$ cat src/rtl/coin_payout_ctrl.sv
// Coin payout transmitter: pays an amount in 50-cent units as a greedy sequence of
// timed coin pulses, honouring tube-empty flags and reporting done or fault.
module coin_payout_ctrl #(
  parameter int unsigned AMT_W        = 4,
  parameter int unsigned PULSE_CYCLES = 4,
  parameter int unsigned GAP_CYCLES   = 2
) (
  input  logic             clk,
  input  logic             rst_n,
  input  logic             start_i,
  input  logic [AMT_W-1:0] amount_i,
  input  logic             tube_1e_empty_i,
  input  logic             tube_50_empty_i,
  output logic [1:0]       coin_code_o,
  output logic             busy_o,
  output logic             done_o,
  output logic             fault_o,
  output logic [AMT_W-1:0] remaining_o
);

  localparam int unsigned MaxCycles = (PULSE_CYCLES > GAP_CYCLES) ? PULSE_CYCLES : GAP_CYCLES;
  localparam int unsigned TimerW    = $clog2(MaxCycles) + 1;

  localparam logic [TimerW-1:0] PulseLast = TimerW'(PULSE_CYCLES - 1);
  localparam logic [TimerW-1:0] GapLast   = TimerW'(GAP_CYCLES - 1);

  localparam logic [1:0] CoinNone = 2'b00;
  localparam logic [1:0] Coin50   = 2'b01;
  localparam logic [1:0] Coin1e   = 2'b10;

  typedef enum logic [2:0] {
    StIdle,
    StEmit,
    StGap,
    StDone,
    StFault
  } state_e;

  state_e              state_q, state_d;
  logic [1:0]          coin_q, coin_d;
  logic [AMT_W-1:0]    rem_q, rem_d;
  logic [TimerW-1:0]   timer_q, timer_d;

  logic [AMT_W-1:0]    sel_src;
  logic [1:0]          sel;
  logic [AMT_W-1:0]    sel_val;

  // Greedy choice: prefer 1 euro when at least two units remain and the tube has coins.
  function automatic logic [1:0] sel_coin(input logic [AMT_W-1:0] r,
                                          input logic             empty_1e,
                                          input logic             empty_50);
    if (r > AMT_W'(1) && !empty_1e) begin
      return Coin1e;
    end else if (r != '0 && !empty_50) begin
      return Coin50;
    end
    return CoinNone;
  endfunction

  // Selection looks at the new amount when launching, at the remainder between coins.
  assign sel_src = (state_q == StGap) ? rem_q : amount_i;
  assign sel     = sel_coin(sel_src, tube_1e_empty_i, tube_50_empty_i);
  assign sel_val = (sel == Coin1e) ? AMT_W'(2) : AMT_W'(1);

  always_ff @(posedge clk) begin
    if (!rst_n) begin
      state_q <= StIdle;
      coin_q  <= CoinNone;
      rem_q   <= '0;
      timer_q <= '0;
    end else begin
      state_q <= state_d;
      coin_q  <= coin_d;
      rem_q   <= rem_d;
      timer_q <= timer_d;
    end
  end

  always_comb begin
    state_d = state_q;
    coin_d  = coin_q;
    rem_d   = rem_q;
    timer_d = timer_q;
    unique case (state_q)
      StIdle, StFault: begin
        if (start_i) begin
          timer_d = '0;
          if (amount_i == '0) begin
            state_d = StDone;
            rem_d   = '0;
          end else if (sel != CoinNone) begin
            state_d = StEmit;
            coin_d  = sel;
            rem_d   = amount_i - sel_val;
          end else begin
            state_d = StFault;
            rem_d   = amount_i;
          end
        end
      end
      StEmit: begin
        if (timer_q == PulseLast) begin
          state_d = StGap;
          timer_d = '0;
        end else begin
          timer_d = timer_q + 1'b1;
        end
      end
      StGap: begin
        if (timer_q == GapLast) begin
          timer_d = '0;
          if (rem_q == '0) begin
            state_d = StDone;
          end else if (sel != CoinNone) begin
            state_d = StEmit;
            coin_d  = sel;
            rem_d   = rem_q - sel_val;
          end else begin
            state_d = StFault;
          end
        end else begin
          timer_d = timer_q + 1'b1;
        end
      end
      StDone: begin
        state_d = StIdle;
      end
      default: begin
        state_d = StIdle;
      end
    endcase
  end

  // Outputs depend only on registered state, never directly on inputs.
  always_comb begin
    coin_code_o = CoinNone;
    busy_o      = 1'b0;
    done_o      = 1'b0;
    fault_o     = 1'b0;
    remaining_o = rem_q;
    unique case (state_q)
      StEmit: begin
        coin_code_o = coin_q;
        busy_o      = 1'b1;
      end
      StGap:   busy_o = 1'b1;
      StDone: begin
        busy_o = 1'b1;
        done_o = 1'b1;
      end
      StFault: fault_o = 1'b1;
      default: ;
    endcase
  end

endmodule

$ cat config.mk
export PLATFORM = asap7
export DESIGN_NAME = coin_payout_ctrl
export DESIGN_NICKNAME = d
export VERILOG_FILES = /design/src/rtl/coin_payout_ctrl.sv
export SDC_FILE = /design/constraint.sdc
export NUM_CORES = 1
export LEC_CHECK = 0
export BUFFER_PORTS_ARGS = -buffer_cell BUFx2_ASAP7_75t_R
export CAP_MARGIN = 10
export CORE_ASPECT_RATIO = 1.5
export CORE_MARGIN = 1.5
export CORE_UTILIZATION = 40
export CORNER = BC
export DETAILED_ROUTE_END_ITERATION = 6
export PLACE_DENSITY = 0.71
export SYNTH_ARGS = -nofsm -noshare
export SYNTH_HDL_FRONTEND = slang
export SYNTH_SLANG_ARGS = --single-unit
$ cat constraint.sdc
# times in ps, capacitances in fF
create_clock -name clk -period 250 [get_ports clk]
set_input_delay 25 -clock clk [delete_from_list [all_inputs] [get_ports clk]]
set_output_delay 25 -clock clk [all_outputs]
set_load 5 [all_outputs]
$ cat asap7_excerpts/config.mk
# From asap7/config.mk (excerpt)
# A value set with ?= is a default, which the design's own settings replace.
export DONT_USE_CELLS          = *x1p*_ASAP7* *xp*_ASAP7*
export DONT_USE_CELLS          += SDF* ICG*
export IO_PLACER_H             ?= M4
export IO_PLACER_V             ?= M5
export PLACE_DENSITY ?= 0.60
export MIN_ROUTING_LAYER       ?= M2
export MIN_CLK_ROUTING_LAYER   ?= M4
export MAX_ROUTING_LAYER       ?= M7
$ cat asap7_excerpts/tech.lef
# From asap7/lef/asap7_tech_1x_201209.lef (excerpt)
LAYER M1
  TYPE ROUTING ;
  DIRECTION VERTICAL ;
  PITCH 0.036 ;
  WIDTH 0.018 ;
END M1
LAYER M2
  TYPE ROUTING ;
  DIRECTION HORIZONTAL ;
  WIDTH 0.018 ;
  PITCH 0.045 0.036 ;
END M2
LAYER M3
  TYPE ROUTING ;
  DIRECTION VERTICAL ;
  PITCH 0.036 ;
  WIDTH 0.018 ;
END M3
LAYER M4
  TYPE ROUTING ;
  DIRECTION HORIZONTAL ;
  PITCH 0.048 ;
  WIDTH 0.024 ;
END M4
LAYER M5
  TYPE ROUTING ;
  DIRECTION VERTICAL ;
  PITCH 0.048 ;
  WIDTH 0.024 ;
END M5
LAYER M6
  TYPE ROUTING ;
  DIRECTION HORIZONTAL ;
  PITCH 0.064 ;
  WIDTH 0.032 ;
END M6
LAYER M7
  TYPE ROUTING ;
  DIRECTION VERTICAL ;
  PITCH 0.064 ;
  WIDTH 0.032 ;
  TYPE ROUTING ;
  DIRECTION VERTICAL ;
END M7
# From asap7/lef/asap7sc7p5t_28_R_1x_220121a.lef (excerpt)
SITE asap7sc7p5t
  CLASS CORE ;
  SIZE 0.054 BY 0.270 ;
END asap7sc7p5t
$ cat asap7_excerpts/setRC.tcl
# From asap7/setRC.tcl (excerpt)
# Resistance in kohm and capacitance in fF, per um of wire. Final timing uses extracted values instead.
set_layer_rc -layer M2 -resistance 4.62311E-02 -capacitance 1.84542E-01
set_layer_rc -layer M3 -resistance 3.63251E-02 -capacitance 1.53955E-01
set_layer_rc -layer M4 -resistance 2.03083E-02 -capacitance 1.89434E-01
set_layer_rc -layer M5 -resistance 1.93005E-02 -capacitance 1.71593E-01
set_layer_rc -layer M6 -resistance 1.18619E-02 -capacitance 1.76146E-01
set_layer_rc -layer M7 -resistance 1.25311E-02 -capacitance 1.47030E-01
set_wire_rc -signal -resistance 3.23151E-02 -capacitance 1.73323E-01
set_wire_rc -clock -resistance 5.13971E-02 -capacitance 1.44549E-01
$ cat asap7_excerpts/cells.lib
/* Parts of the Liberty data used for synthesis and timing (excerpt, values as in the source). It
   holds, for a selection of cell families, the type with the most instances after synthesis of the
   first run. Some cells of the worst setup path after synthesis of the first run are included.
   Delay tables are given for some arcs of that path, cut to the rows and columns near its slews and
   loads. Where several tables fit an arc's edges, the slowest sets its delay; tables that set no
   delay on this path are left out. All files have the units and conditions of the first. Other
   cells, attributes and tables are omitted. */
/* asap7/lib/NLDM/asap7sc7p5t_AO_RVT_FF_nldm_211120.lib.gz */
library (asap7sc7p5t_AO_RVT_FF_nldm_211120) {
  delay_model : table_lookup;
  capacitive_load_unit (1,ff);
  leakage_power_unit : "1pW";
  time_unit : "1ps";
  voltage_unit : "1V";
  nom_temperature : 0;
  nom_voltage : 0.77;
  operating_conditions (PVT_0P77V_0C) {
    process : 1;
    temperature : 0;
    voltage : 0.77;
  }
  lu_table_template (delay_template_7x7_x1) {
    variable_1 : input_net_transition;
    variable_2 : total_output_net_capacitance;
  }
  cell (AO21x1_ASAP7_75t_R) {
    area : 0.08748;
    leakage_power () {
      value : 82.0151;
    }
    pin (Y) {
      direction : output;
      function : "(A1 * A2) + (B)";
      max_capacitance : 46.08;
    }
    pin (A1) {
      direction : input;
      capacitance : 0.620008;
    }
    pin (A2) {
      direction : input;
      capacitance : 0.634173;
    }
    pin (B) {
      direction : input;
      capacitance : 0.634463;
    }
  }
  cell (AO21x2_ASAP7_75t_R) {
    area : 0.10206;
    pin (Y) {
      direction : output;
      function : "(A1 * A2) + (B)";
      max_capacitance : 92.16;
      timing () {
        related_pin : "B";
        timing_sense : positive_unate;
        timing_type : combinational;
        when : "(!A1 * A2)";
        cell_fall (delay_template_7x7_x1) {
          index_1 ("10, 20, 40, 80");
          index_2 ("1.44, 2.88, 5.76, 11.52");
          values ( \
            "19.3055, 21.7976, 25.9234, 33.1678", \
            "21.5549, 24.0298, 28.1465, 35.3374", \
            "25.3365, 27.9075, 32.0717, 39.3803", \
            "30.9682, 33.6506, 37.9979, 45.4387" \
          );
        }
      }
    }
    pin (A1) {
      direction : input;
      capacitance : 0.619635;
    }
    pin (A2) {
      direction : input;
      capacitance : 0.635558;
    }
    pin (B) {
      direction : input;
      capacitance : 0.635811;
    }
  }
}
/* asap7/lib/NLDM/asap7sc7p5t_INVBUF_RVT_FF_nldm_220122.lib.gz */
library (asap7sc7p5t_INVBUF_RVT_FF_nldm_211120) {
  lu_table_template (delay_template_7x7_x1) {
    variable_1 : input_net_transition;
    variable_2 : total_output_net_capacitance;
  }
  cell (INVx1_ASAP7_75t_R) {
    area : 0.04374;
    leakage_power () {
      value : 32.6162;
    }
    pin (Y) {
      direction : output;
      function : "!A";
      max_capacitance : 46.08;
      timing () {
        related_pin : "A";
        timing_sense : negative_unate;
        timing_type : combinational;
        cell_fall (delay_template_7x7_x1) {
          index_1 ("10, 20, 40, 80");
          index_2 ("2.88, 5.76");
          values ( \
            "11.3697, 17.9746", \
            "14.3589, 21.2492", \
            "18.6943, 27.2499", \
            "24.021, 35.6269" \
          );
        }
      }
    }
    pin (A) {
      direction : input;
      capacitance : 0.683716;
    }
  }
}
/* asap7/lib/NLDM/asap7sc7p5t_OA_RVT_FF_nldm_211120.lib.gz */
library (asap7sc7p5t_OA_RVT_FF_nldm_211120) {
  lu_table_template (delay_template_7x7_x1) {
    variable_1 : input_net_transition;
    variable_2 : total_output_net_capacitance;
  }
  cell (OA211x2_ASAP7_75t_R) {
    area : 0.11664;
    pin (Y) {
      direction : output;
      function : "(A1 * B * C) + (A2 * B * C)";
      max_capacitance : 92.16;
      timing () {
        related_pin : "A2";
        timing_sense : positive_unate;
        timing_type : combinational;
        cell_fall (delay_template_7x7_x1) {
          index_1 ("5, 10");
          index_2 ("1.44, 2.88, 5.76");
          values ( \
            "22.2619, 25.0591, 29.6048", \
            "23.5575, 26.3436, 30.8953" \
          );
        }
      }
    }
    pin (A1) {
      direction : input;
      capacitance : 0.541166;
    }
    pin (A2) {
      direction : input;
      capacitance : 0.570419;
    }
    pin (B) {
      direction : input;
      capacitance : 0.437017;
    }
    pin (C) {
      direction : input;
      capacitance : 0.447261;
    }
  }
}
/* asap7/lib/NLDM/asap7sc7p5t_SIMPLE_RVT_FF_nldm_211120.lib.gz */
library (asap7sc7p5t_SIMPLE_RVT_FF_nldm_250407) {
  lu_table_template (delay_template_7x7) {
    variable_1 : input_net_transition;
    variable_2 : total_output_net_capacitance;
  }
  cell (OR5x1_ASAP7_75t_R) {
    area : 0.11664;
    pin (Y) {
      direction : output;
      function : "(A) + (B) + (C) + (D) + (E)";
      max_capacitance : 46.08;
      timing () {
        related_pin : "D";
        timing_sense : positive_unate;
        timing_type : combinational;
        cell_fall (delay_template_7x7) {
          index_1 ("10, 20, 40, 80");
          index_2 ("0.72, 1.44");
          values ( \
            "31.9488, 35.1254", \
            "33.6021, 36.7786", \
            "36.3921, 39.5975", \
            "40.2084, 43.5131" \
          );
        }
      }
    }
    pin (A) {
      direction : input;
      capacitance : 0.56734;
    }
    pin (B) {
      direction : input;
      capacitance : 0.522478;
    }
    pin (C) {
      direction : input;
      capacitance : 0.520474;
    }
    pin (D) {
      direction : input;
      capacitance : 0.52088;
    }
    pin (E) {
      direction : input;
      capacitance : 0.561649;
    }
  }
}
/* asap7/lib/NLDM/asap7sc7p5t_SEQ_RVT_FF_nldm_220123.lib */
library (asap7sc7p5t_SEQ_RVT_FF_nldm_220123) {
  cell (DFFHQNx1_ASAP7_75t_R) {
    area : 0.2916;
    leakage_power () {
      value : 150.698;
    }
    pin (QN) {
      direction : output;
      function : "IQN";
      max_capacitance : 46.08;
    }
    pin (CLK) {
      direction : input;
      capacitance : 0.52201;
    }
    pin (D) {
      direction : input;
      capacitance : 0.62135;
    }
    ff (IQN,IQNN) {
      clocked_on : "CLK";
      next_state : "!D";
    }
  }
}
# Word level (Yosys, flattened, before mapping)
# Cells that the tools add are included.
# W data, S select, Z words.
totals:
  ff_bits: 12
  elab_cells: 73
op_classes:
  addsub: 3
  order_cmp: 1
  eq_ne: 13
  n_mux: 35
  reduce_logical: 17
op_table:
  columns: ["op", "count"]
  rows:
  - ["$mux W4", 7]
  - ["$mux W3", 9]
  - ["$mux W2", 10]
  - ["$pmux W3 S3", 2]
  - ["$reduce_and A5 Y1", 2]
  - ["$eq A3 B2 Y1 const B", 3]
  - ["$logic_not A4 Y1", 2]
  - ["$ne A2 B2 Y1 const B", 4]
  - ["$pmux W4 S2", 1]
  - ["$sub A4 B2 Y4", 2]
  - ["$eq A3 B1 Y1 const B", 2]
  - ["$mux W1", 5]
  - ["$gt A4 B1 Y1 const B", 1]
  - ["$ne A2 B1 Y1 const B", 2]
  - ["$pmux W2 S2", 1]
  - ["$reduce_bool A2 Y1", 2]
  - ["$reduce_bool A4 Y1", 1]
  - ["$add A3 B1 Y3 const B", 1]
  - ["$eq A3 B3 Y1 const B", 1]
  - ["$logic_not A3 Y1", 1]
  - ["$reduce_and A3 Y1", 1]
  - ["$reduce_bool A3 Y1", 1]
  - ["$reduce_or A3 Y1", 1]
  - ["$eq A2 B2 Y1 const B", 1]
  - ["4 further kinds", 6]

# Logic depth before layout (Yosys ltp)
# Gate-level depths: netlist of the first run.
depth:
  ltp_word: 14
  ltp_mapped: 8
  depth_no_buf: 6

# Least setup slack after synthesis of the first run
# OpenSTA, ideal clock, no wires.
synth_timing:
  path_type: "register -> register"
  startpoint: "register state_q[0]"
  endpoint: "register rem_q[2], in the netlist remaining_o[2]"
  setup_time_ps: 10.1
  t_arrival_ps: 187.7
  required_time_ps: 239.9
  slack_ps: 52.2
  stages_incl_launch_ff: 7
  n_path_buf: 0
  synth_period_minus_slack_ps: 197.8
  cell_sequence: "DFFHQNx1 -> INVx1 -> OR5x1 -> AO21x1 -> AO21x2 -> AO21x1 -> OA211x2"
synth_between:
  elab_chain_cells: 14
synth_lines:
  columns: ["item", "line", "rtl"]
  rows:
  - ["start, declared", "39", "state_e state_q, state_d;"]
  - ["start signal, assigned", "67", "state_q <= StIdle;"]
  - ["start signal, assigned", "72", "state_q <= state_d;"]
  - ["parallel branches: the longest is 14 deep, another holds $gt A4 B1 Y1", null, null]
  - ["end signal, assigned", "74", "rem_q <= rem_d;"]
  - ["end, declared", "41", "logic [AMT_W-1:0] rem_q, rem_d;"]
# Several ways; the timed one is not identified. The select of a mux whose other input is x is not followed.
# A chain may end at the register's enable or synchronous reset.

# Final worst setup path of the first run
layout_timing:
  startpoint: "register state_q[2]"
  endpoint: "register rem_q[1], in the netlist remaining_o[1]"
# Same word-level chain as after synthesis.

# Cells and area after synthesis of the first run, for the excerpt's cell types
synth_cells_by_type:
  columns: ["cell_type", "count", "total_area_um2"]
  rows:
  - ["INVx1", 16, 0.700]
  - ["AO21x1", 14, 1.225]
  - ["DFFHQNx1", 12, 3.499]
  - ["OA211x2", 3, 0.350]
  - ["OR5x1", 1, 0.117]
  - ["AO21x2", 1, 0.102]
  - ["other types (29)", 84, 8.617]
  - ["total", 131, 14.609]

# Slew, load and delay along the worst setup path after synthesis of the first run
# OpenSTA, ideal clock, no wires.
synth_path_start:
  path_type: "register -> register"
  launch_clock_arrival_ps: 0.0
synth_arcs:
  columns: ["cell_type", "pins", "edge_in_out", "input_transition_ps", "fanout", "load_cap_fF", "arc_delay_ps", "out_arrival_ps"]
  rows:
  - ["DFFHQNx1", "CLK->QN", "rise->rise", 0.0, 6, 4.53, 46.2, 46.2]
  - ["INVx1", "A->Y", "rise->fall", 35.1, 5, 3.07, 18.2, 64.4]
  - ["OR5x1", "D->Y", "fall->fall", 22.7, 1, 0.63, 33.6, 98.0]
  - ["AO21x1", "A2->Y", "fall->fall", 11.1, 6, 4.69, 25.4, 123.4]
  - ["AO21x2", "B->Y", "fall->fall", 26.1, 5, 3.89, 26.7, 150.1]
  - ["AO21x1", "B->Y", "fall->fall", 14.3, 1, 0.57, 16.5, 166.6]
  - ["OA211x2", "A2->Y", "fall->fall", 6.6, 1, 0.62, 21.1, 187.7]
synth_path_end:
  t_arrival_ps: 187.7
  required_time_ps: 239.9
  slack_ps: 52.2

==> metrics.md, run 1 <==
| Metric | Value |
|---|---|
| RSZ-0062 raised after global routing | no |
| GRT Util Overall | about 4.9% |
| CTS max path bufs | 2 |
| Switching portion of total power | ~46% |
| Vias in the first global route | approximately 1200 |
| Synth top area share | 24.0% |
| Vias | around 1200 |
| Final setup fails | 0 |
| Area delta synth->final | 17.2% |
| Drt wl/cell | 1.57 um |
| Most used DFF post-synth | DFFHQNx1 |
| Post-DRT Antenna Nets | 0 |
| Leak pwr | ~10 nW |
| Wl on M2 | 99 um |
| Max frequency | 4650 MHz |
| Cts hold-fix bufs | 0 |
| YS warnings | 1 |
| Combinational Power Share | 67.1% |
| Commonest cells in the netlist | 16 x INVx1, 14 x AO21x1, 12 x DFFHQNx1 |
| CTS root buffer | BUFx2 |
| Synth area leaders | DFFHQNx1 24%, AO21x1 8.4%, AND3x1 6.6% |
| Setup TNS | 0 ps |
| Clock share of power | 7.1% |
| Share of power burned in registers | roughly a quarter |
| Share of layout cells above drive strength 1 | 34.7% |
| CP arrival | 244 ps |
| Kind of critical path | reg2reg |
| Switching power | between 0.0002 and 0.0003 W |
| Yosys reg bits | 12 |
| Final hold violation count | 0 |
| Tmin final | between 200 and 250 ps |
| Most common cell in the netlist | INVx1 |
| First-pass GRT wire length | between 500 and 600 um |
| R2R Setup Slk | 35 ps |
| Total power | 0.000585 W |
| Multi-input combinational cell area | 9.71 um2 |
| Fillers | 221 |
| Hold Slack | between 15 and 20 ps |
| VDD IR max | 7.01 mV |
| Worst skew pair latency | 31 ps |
| Die Span Y | 10.4 um |
| CTS clk-pin slew, worst paths | ~17 ps |
| Nets | between 150 and 200 |
| Syn avg cell area | 0.112 um2 |
| Largest net degree at the start of global routing | 13 |
| Post-placement setup slack | between 30 and 40 ps |
| Port Buffers | 17 |
| Startpoint types | register |
| Async S/R FF share, synth | 0% |
| Slew @ Worst Pin | 55.0 ps |
| Leading area contributor after synthesis | DFFHQNx1 |
| Max cap viols | 0 |
| DR pass1 iterations | 2 |
| Post-layout util | 49.6% |
| GPL Wtd Cong | 0.506 |
| CTS resizes | 0 |
| Final Max Slew Viols | 0 |
| Vias/cell | 6.26 |
| M4 WL | 30 um |
| I/O pins | 18 |
| Hpwl dp | around 250 um |
| Pwr dens | 34200 nW/um2 |
| Crit path required time | approximately 280 ps |
| Initial Util | between 40% and 50% |
| Num CTS Buffers | 3 |
| Library cells used by synthesis | 35 |
| Clock Skew | a little under 2 ps |
| Post-CTS setup buffers | 0 |
| Initial detailed-routing violation count | 42 |
| Post-Route WL | 313 um |
| Chip width | ~8 um |
| Ant diodes | 0 |
| Grt total ovfl | 0 |
| Internal power | about 0.00031 W |
| Register Area | 3.50 um2 |
| Worst Hold Class | in2reg |
| Setup ws final | between 30 and 40 ps |
| DRC viols | 0 |
| Worst Setup End Kind | register |
| CP max FO | 12 |
| Synthesized area | ~15 um2 |
| Part of the cycle the worst path needs | between 80% and 90% |
| DR WL M3 | 166 um |
| Relative slew slack | 82.8% |
| H-Tree Depth | 1 |
| Core Region | 34.5 um2 |
| Die ar. | 82.5 um2 |
| TritonCTS clock tree | built |
| Num rows | 26 |
| Outcome | completed |
| Seq/Total Area, Yosys | 24.0% |
| Post-synthesis instance total | 131 |
| Clock sink count | 12 |
| Syn Nets | 140 |
[power groups by stage]
stage               Clock [W]  Combinational, W  Sequential (W)
finish              0.0000414          0.000392        0.000151
global placement            0          0.000391        0.000153
floorplan                   0          0.000361        0.000141
global route        0.0000424          0.000409        0.000153
CTS                 0.0000401          0.000393        0.000151
detailed placement          0          0.000393        0.000153
[placed cells by master, fill, tap and decap left out, drive strengths merged, types with 5 or more instances in the layout]
cell type	netlist	layout
AOI21	5	5
AND3	12	12
OA21	7	7
BUF	6	22
DFFHQN	12	12
AO21	15	15
INV	17	17
AND2	9	9
OR3	6	6
NAND2	9	9
NOR2	7	7
[flip-flops by register name, indices dropped and copies added (netlist names)]
name and count:
coin_q 2, remaining_o 4, state_q 3, timer_q 3
[kinds of logic after synthesis]
group           Yosys count  share of synthesized area, %
simple gates             54                          34.8
compound gates           41                          30.5
xor+xnor                  1                          1.10
buf+inv                  23                          9.58
flops                    12                          24.0
[stage by stage]
step | std cells | cell area (um2)
after floorplan | 131 | 14.6
after global placement | 196 | 16.9
after detailed placement | 196 | 16.9
after CTS | 199 | 17.1
after global routing | 199 | 17.1
final | 199 | 17.1
[final timing paths]
check | start | endpoint | cells after the start
max | state_q[2] | remaining_o[1] | 6
max reg2reg | state_q[2] | remaining_o[1] | 6
min | rst_n | timer_q[2] | 2
min reg2reg | remaining_o[3] | remaining_o[3] | 2
[area by class of cell]
class | count | share of cell area [%]
clock buffers | 3 | 1.28
inverters | 17 | 4.43
multi-input cells | 96 | 56.7
flip-flops and latches | 12 | 20.4
well taps | 52 | 8.86
repair buffers | 19 | 8.26
[per-layer routing]
metal  track usage (%)  vias to the layer above  share of wire (%)
M2                9.25                      651                 32
M7                   0                        -                  0
M5                2.70                        0                5.4
M3                10.2                       79                 53
M6                   0                        0                  0
M4                1.30                       15                9.6
M1                   -                      500                  -
[worst max-delay path, cell delays in order (launching register included)]
cell	delay, ps
DFFHQNx1	59
AND2x4	27
AND3x1	15
OR3x2	40
AO21x1	22
AO33x2	27
AO32x1	21
(Power assumes the default switching activity.)
==> inputs of run 2 (changes only) <==
- clock period: 250 -> 255 ps (I/O delays scaled with it)
==> run 2 against run 1 <==
Net effect: first-iteration DRC count is 26% lower; worst hold slack better by 2.5 ps; worst setup slack gained 4.0 ps; sequential power is essentially flat; sequential share of layout area is 0.21 points higher; via count is 4.0% lower; combinational power down 5%; critical path type unchanged; register-to-register slack better by 4 ps; routed wire length fell by 2.6%; non-clock buffer count is 2 lower.
==> metrics.md, run 2 (synthesis results as in run 1) <==
| Metric | Value |
|---|---|
| Register Area | 3.50 um2 (unchanged) |
| CTS resizes | 0 (unchanged) |
| Clock sink count | 12 (unchanged) |
| DP Cell Count | 194 (was 196) |
| R2R Path Start | state_q[2] (unchanged) |
| Die ar. | 82.5 um2 (unchanged) |
| Max reg flops | 4 (unchanged) |
| Kind of critical path | reg2reg (unchanged) |
| Final Max Slew Viols | 0 (unchanged) |
| Vias | 1195 (was 1245) |
| Delay-heaviest family, CP | simple AND/OR/NAND/NOR gates (unchanged) |
| Initial detailed-routing violation count | 31 (was 42) |
| Cts hold-fix bufs | 0 (unchanged) |
| Leak pwr | 10.1 nW (was 10.3 nW) |
| Worst Setup EP | remaining_o[1] (unchanged) |
| Num rows | 26 (unchanged) |
| GPL Wtd Cong | 0.501 (was 0.506) |
| Post-layout util | 49.1% (was 49.6%) |
| Max frequency | 4630 MHz (was 4650 MHz) |
| Slew @ Worst Pin | 66.7 ps (was 55.0 ps) |
| Tmin final | 216 ps (was 215 ps) |
| Post-DRT Antenna Nets | 0 (unchanged) |
| DR pass1 iterations | 4 (was 2) |
| R2R Setup Slk | 39 ps (was 35 ps) |
| Area delta synth->final | 16.0% (was 17.2%) |
| Nets | 156 (was 158) |
| Max incr delay on CP | 59 ps (about the same) |
| Critical Path, Cell by Cell | AND2x4 > AND3x1 > OR3x2 > AO21x1 > AO33x2 > AO32x1 (unchanged) |
| Largest net degree at the start of global routing | 14 (was 13) |
| CP max FO | 12 (unchanged) |
| DRC viols | 0 (unchanged) |
| Crit path from | state_q[2] (unchanged) |
| I/O pins | 18 (unchanged) |
| Post-Route WL | 305 um (was 313 um) |
| Commonest non-fill, non-tap cell in the layout | BUFx2 (unchanged) |
| Clock Skew | 1.49 ps (was 1.94 ps) |
| Vias/cell | 6.07 (was 6.26) |
| Grt total ovfl | 0 (unchanged) |
| Core Region | 34.5 um2 (unchanged) |
| CTS root buffer | BUFx2 (unchanged) |
| Worst reg2reg path depth | 6 (unchanged) |
| Reg2Reg Capture Point | remaining_o[1] (unchanged) |
| Share of layout cells above drive strength 1 | 33.8% (was 34.7%) |
| Drt wl/cell | 1.55 um (was 1.57 um) |
| CP arrival | 245 ps (was 244 ps) |
| Layout Cells excl Fill | 197 (was 199) |
| Num CTS Buffers | 3 (unchanged) |
| CTS max path bufs | 2 (unchanged) |
| Relative slew slack | 79.2% (was 82.8%) |
| CTS clk-pin slew, worst paths | 16 ps (was 17 ps) |
| Part of the cycle the worst path needs | 84.7% (was 86.0%) |
| Post-CTS setup buffers | 0 (unchanged) |
| Initial Util | 42.3% (unchanged) |
| VDD IR max | 6.77 mV (was 7.01 mV) |
| Final hold violation count | 0 (unchanged) |
| Stages on worst setup path | 6 (unchanged) |
| Setup TNS | 0 ps (unchanged) |
| Max cap viols | 0 (unchanged) |
| Chip width | 7.93 um (unchanged) |
| Startpoint types | register (unchanged) |
| RSZ-0062 raised after global routing | no (unchanged) |
| Most frequent cells in the layout | 20 x BUFx2, 16 x INVx1, 14 x AO21x1 (unchanged) |
| Worst Setup End Kind | register (unchanged) |
| Hpwl dp | 258 um (was 255 um) |
| GRT Util Overall | 4.76% (was 4.86%) |
| Outcome | completed (unchanged) |
| Final setup fails | 0 (unchanged) |
| Ant diodes | 0 (unchanged) |
| TritonCTS clock tree | built (unchanged) |
| CP max-delay cell | DFFHQNx1 (unchanged) |
| Pwr dens | 33300 nW/um2 (was 34200 nW/um2) |
| CP Buf/Inv Count | 0 (unchanged) |
| Vias in the first global route | 1205 (was 1173) |
| Worst skew pair latency | 30 ps (was 31 ps) |
| Fillers | 207 (was 221) |
| First-pass GRT wire length | 507 um (was 513 um) |
| H-Tree Depth | 1 (unchanged) |
| Multi-input combinational cell area | 9.71 um2 (unchanged) |
| Worst Hold Class | in2reg (unchanged) |
| Crit path required time | 284 ps (was 279 ps) |
| Port Buffers | 17 (unchanged) |
| Die Span Y | 10.4 um (unchanged) |
-- run 2: cell types whose count changed in the layout (fill, tap and decap cells not counted), sizes merged --
cell  before  now
BUF       22   20
-- run 2: worst min path at each step --
stage / start / endpoint / slack, ps / depth (start not counted)
final: rst_n / timer_q[2] / 19 / 2
after global routing: rst_n / timer_q[2] / 17 / 2
after floorplan: rst_n / state_q[0] / 30 / 2
after global placement: rst_n / timer_q[2] / 52 / 2
after CTS: rst_n / timer_q[2] / 17 / 2
after detailed placement: rst_n / timer_q[2] / 52 / 2
-- run 2: where the power goes --
part	leakage, nW	switching (W)	internal (W)
clock	0.130	0.0000235	0.0000159
combinational	8.01	0.000200	0.000173
sequential	1.95	0.0000377	0.000114
-- run 2: area by class of cell --
class	count	share of cell area (%)
multi-input combinational	96	57.3
sequential	12	20.7
tap	52	8.95
timing repair buffer	17	7.31
inverter	17	4.48
clock buffer	3	1.29
-- run 2: routing by layer --
| metal | routed length (um) | GRT usage [%] | vias to the layer above |
|---|---|---|---|
| M1 | - | - | 496 |
| M2 | 97 | 8.46 | 621 |
| M3 | 170 | 10.6 | 62 |
| M4 | 23 | 1.09 | 16 |
| M5 | 14 | 2.60 | 0 |
| M6 | 0 | 0 | 0 |
| M7 | 0 | 0 | - |
-- run 2: through the flow --
stage / setup slack, ps / power [W] / cell area [um2] / hold slack, ps
after detailed placement: 38.0 / 0.000528 / 16.7 / 51.6
after floorplan: 57.2 / 0.000492 / 14.6 / 30.1
after global routing: 35.8 / 0.000584 / 16.9 / 16.6
final: 39.0 / 0.000565 / 16.9 / 18.6
after global placement: 41.9 / 0.000522 / 16.7 / 51.6
after CTS: 40.9 / 0.000565 / 16.9 / 17.3
==> inputs of run 3 (changes only) <==
- clock period: 255 -> 207 ps (I/O delays scaled with it)
==> run 3 against run 2 <==
Net effect: sequential share of layout area is 1.6 points lower; die area stayed put; combinational power rose by 46%; worst setup slack got worse by 34 ps; final cell count is 8.1% higher; total power grew 35%; clock-buffer cell count did not move; first-iteration DRC count decreased by 6.5%; sequential cell count did not move; critical path type is now reg2out; critical endpoint is now coin_code_o[1].
==> metrics.md, run 3 (synthesis results as in run 1) <==
| Metric | Value |
|---|---|
| Total power | 0.000762 W (was 0.000565 W) |
| Slew @ Worst Pin | 44.7 ps (was 66.7 ps) |
| CP max FO | 5 (was 12) |
| Final hold violation count | 0 (unchanged) |
| Final Max Slew Viols | 0 (unchanged) |
| Initial detailed-routing violation count | 29 (was 31) |
| Vias | 1276 (was 1195) |
| Leak pwr | 11.8 nW (was 10.1 nW) |
| Die ar. | 82.5 um2 (unchanged) |
| Vias/cell | 5.99 (was 6.07) |
| Chip width | 7.93 um (unchanged) |
| Part of the cycle the worst path needs | between 90% and 100% |
| Worst Setup End Kind | output pin (was register) |
| DR pass1 iterations | 3 (was 4) |
| GRT M3 Usage | 11.5% (was 10.6%) |
| CP arrival | 181 ps (was 245 ps) |
| Die Span Y | 10.4 um (unchanged) |
| First-pass GRT wire length | 518 um (was 507 um) |
| VDD IR max | 8.76 mV (was 6.77 mV) |
| Vias in the first global route | 1225 (was 1205) |
| Max cap viols | 0 (unchanged) |
| Relative slew slack | 86.0% (was 79.2%) |
| R2R Path Start | state_q[0] (was state_q[2]) |
| Outcome | completed (unchanged) |
| Reg2Reg Capture Point | remaining_o[1] (unchanged) |
| Hpwl dp | 271 um (was 258 um) |
| Ant diodes | 0 (unchanged) |
| Crit path required time | 186 ps (was 284 ps) |
| GPL Wtd Cong | 0.509 (was 0.501) |
| Num CTS Buffers | 3 (unchanged) |
| Worst reg2reg path depth | 6 (unchanged) |
| Hold_sp | rst_n (unchanged) |
| TritonCTS clock tree | built (unchanged) |
| Hold Crit Depth | 2 (unchanged) |
| Pwr dens | 41400 nW/um2 (was 33300 nW/um2) |
| Post-Route WL | 316 um (was 305 um) |
| Area delta synth->final | 26.0% (was 16.0%) |
| R2R Setup Slk | 12 ps (was 39 ps) |
| Tmin final | 202 ps |
| Initial Util | 42.3% (unchanged) |
| Drt wl/cell | 1.48 um (was 1.55 um) |
| Largest net degree at the start of global routing | 13 (was 14) |
| Max frequency | 4950 MHz |
| Kind of critical path | reg2out (was reg2reg) |
| Max reg flops | 4 (unchanged) |
| Port Buffers | 17 (unchanged) |
| Worst skew pair latency | 30 ps (about the same) |
| H-Tree Depth | 1 (unchanged) |
| Core Region | 34.5 um2 (unchanged) |
| CTS root buffer | BUFx2 (unchanged) |
| WHS Endpoint | timer_q[2] (unchanged) |
| Num rows | 26 (unchanged) |
| Nets | 172 (was 156) |
| Cts hold-fix bufs | 0 (unchanged) |
| Hold Slack | 13.0 ps (was 18.6 ps) |
| CTS clk-pin slew, worst paths | 16 ps (about the same) |
| Routing usage on M4 | 0.985% (was 1.09%) |
| Worst Hold Class | in2reg (unchanged) |
| DRC viols | 0 (unchanged) |
| Final setup fails | 0 (unchanged) |
| Post-DRT Antenna Nets | 0 (unchanged) |
| Share of layout cells above drive strength 1 | 41.0% (was 33.8%) |
| Startpoint types | register (unchanged) |
| GRT Util Overall | 4.89% (was 4.76%) |
| GRT M2 Usage | 8.70% (was 8.46%) |
| I/O pins | 18 (unchanged) |
| Grt total ovfl | 0 (unchanged) |
| CTS max path bufs | 2 (unchanged) |
| Commonest non-fill, non-tap cell in the layout | BUFx2 (unchanged) |
| Clock sink count | 12 (unchanged) |
| Clock Skew | 1.68 ps (was 1.49 ps) |
| Gr busiest metal | M3 (unchanged) |
| Most frequent cells in the layout | 20 x BUFx2, 16 x INVx1, 15 x BUFx3 (was 20 x BUFx2, 16 x INVx1, 14 x AO21x1) |
run 3: report_power, final:
group	leakage [nW]	switching, W	total (W)	internal (W)
combinational	9.70	0.000281	0.000545	0.000265
sequential	1.99	0.0000267	0.000168	0.000142
clock	0.130	0.0000292	0.0000488	0.0000196
run 3: worst max-delay path by stage:
stage	start	to	slack, ps	cells after the start
finish	state_q[0]	coin_code_o[1]	5	6
global route	state_q[0]	coin_code_o[1]	-0.9	6
CTS	state_q[0]	coin_code_o[1]	0.8	6
floorplan	state_q[0]	remaining_o[2]	9	6
global placement	state_q[0]	remaining_o[1]	9	6
detailed placement	state_q[0]	remaining_o[1]	4	6
run 3: area by class of cell:
class | count | area [um2]
Inverter | 17 | 0.758
Fill cell | 198 | 16.1
Multi-Input combinational cell | 96 | 9.71
Sequential cell | 12 | 3.51
Timing Repair Buffer | 33 | 2.70
Tap cell | 52 | 1.52
Clock buffer | 3 | 0.219
run 3: through the flow:
step	setup TNS (ps)	area, um2	std cells	setup WS (ps)	utilization [%]
3_3_place_gp	0	18.1	209	8.74	52.5
3_5_place_dp	0	18.1	209	3.71	52.5
6_report	0	18.4	213	4.92	53.4
5_1_grt	-1.55	18.4	213	-0.867	53.4
4_1_cts	0	18.3	212	0.768	53.1
2_1_floorplan	0	14.6	131	9.21	-
run 3: repair_timing:
| action | 4_1_cts | 5_1_grt |
|---|---|---|
| gates resized for setup | 0 | 1 |
| endpoints found under the setup margin | 0 | 2 |
| setup buffers | 0 | 1 |
run 3: worst max-delay path: stages, from the launching register on:
cell      delay, ps
DFFHQNx2         50
INVx1            12
BUFx3            16
AND3x1           20
BUFx3            17
AND2x2           15
BUFx2            18
run 3: per-layer routing:
metal | vias to the layer above | part of all wire (%) | wire [um]
M1 | 528 | - | -
M2 | 676 | 32 | 102
M3 | 60 | 57 | 179
M4 | 12 | 7.6 | 24
M5 | 0 | 3.2 | 10
M6 | 0 | 0 | 0
M7 | - | 0 | 0
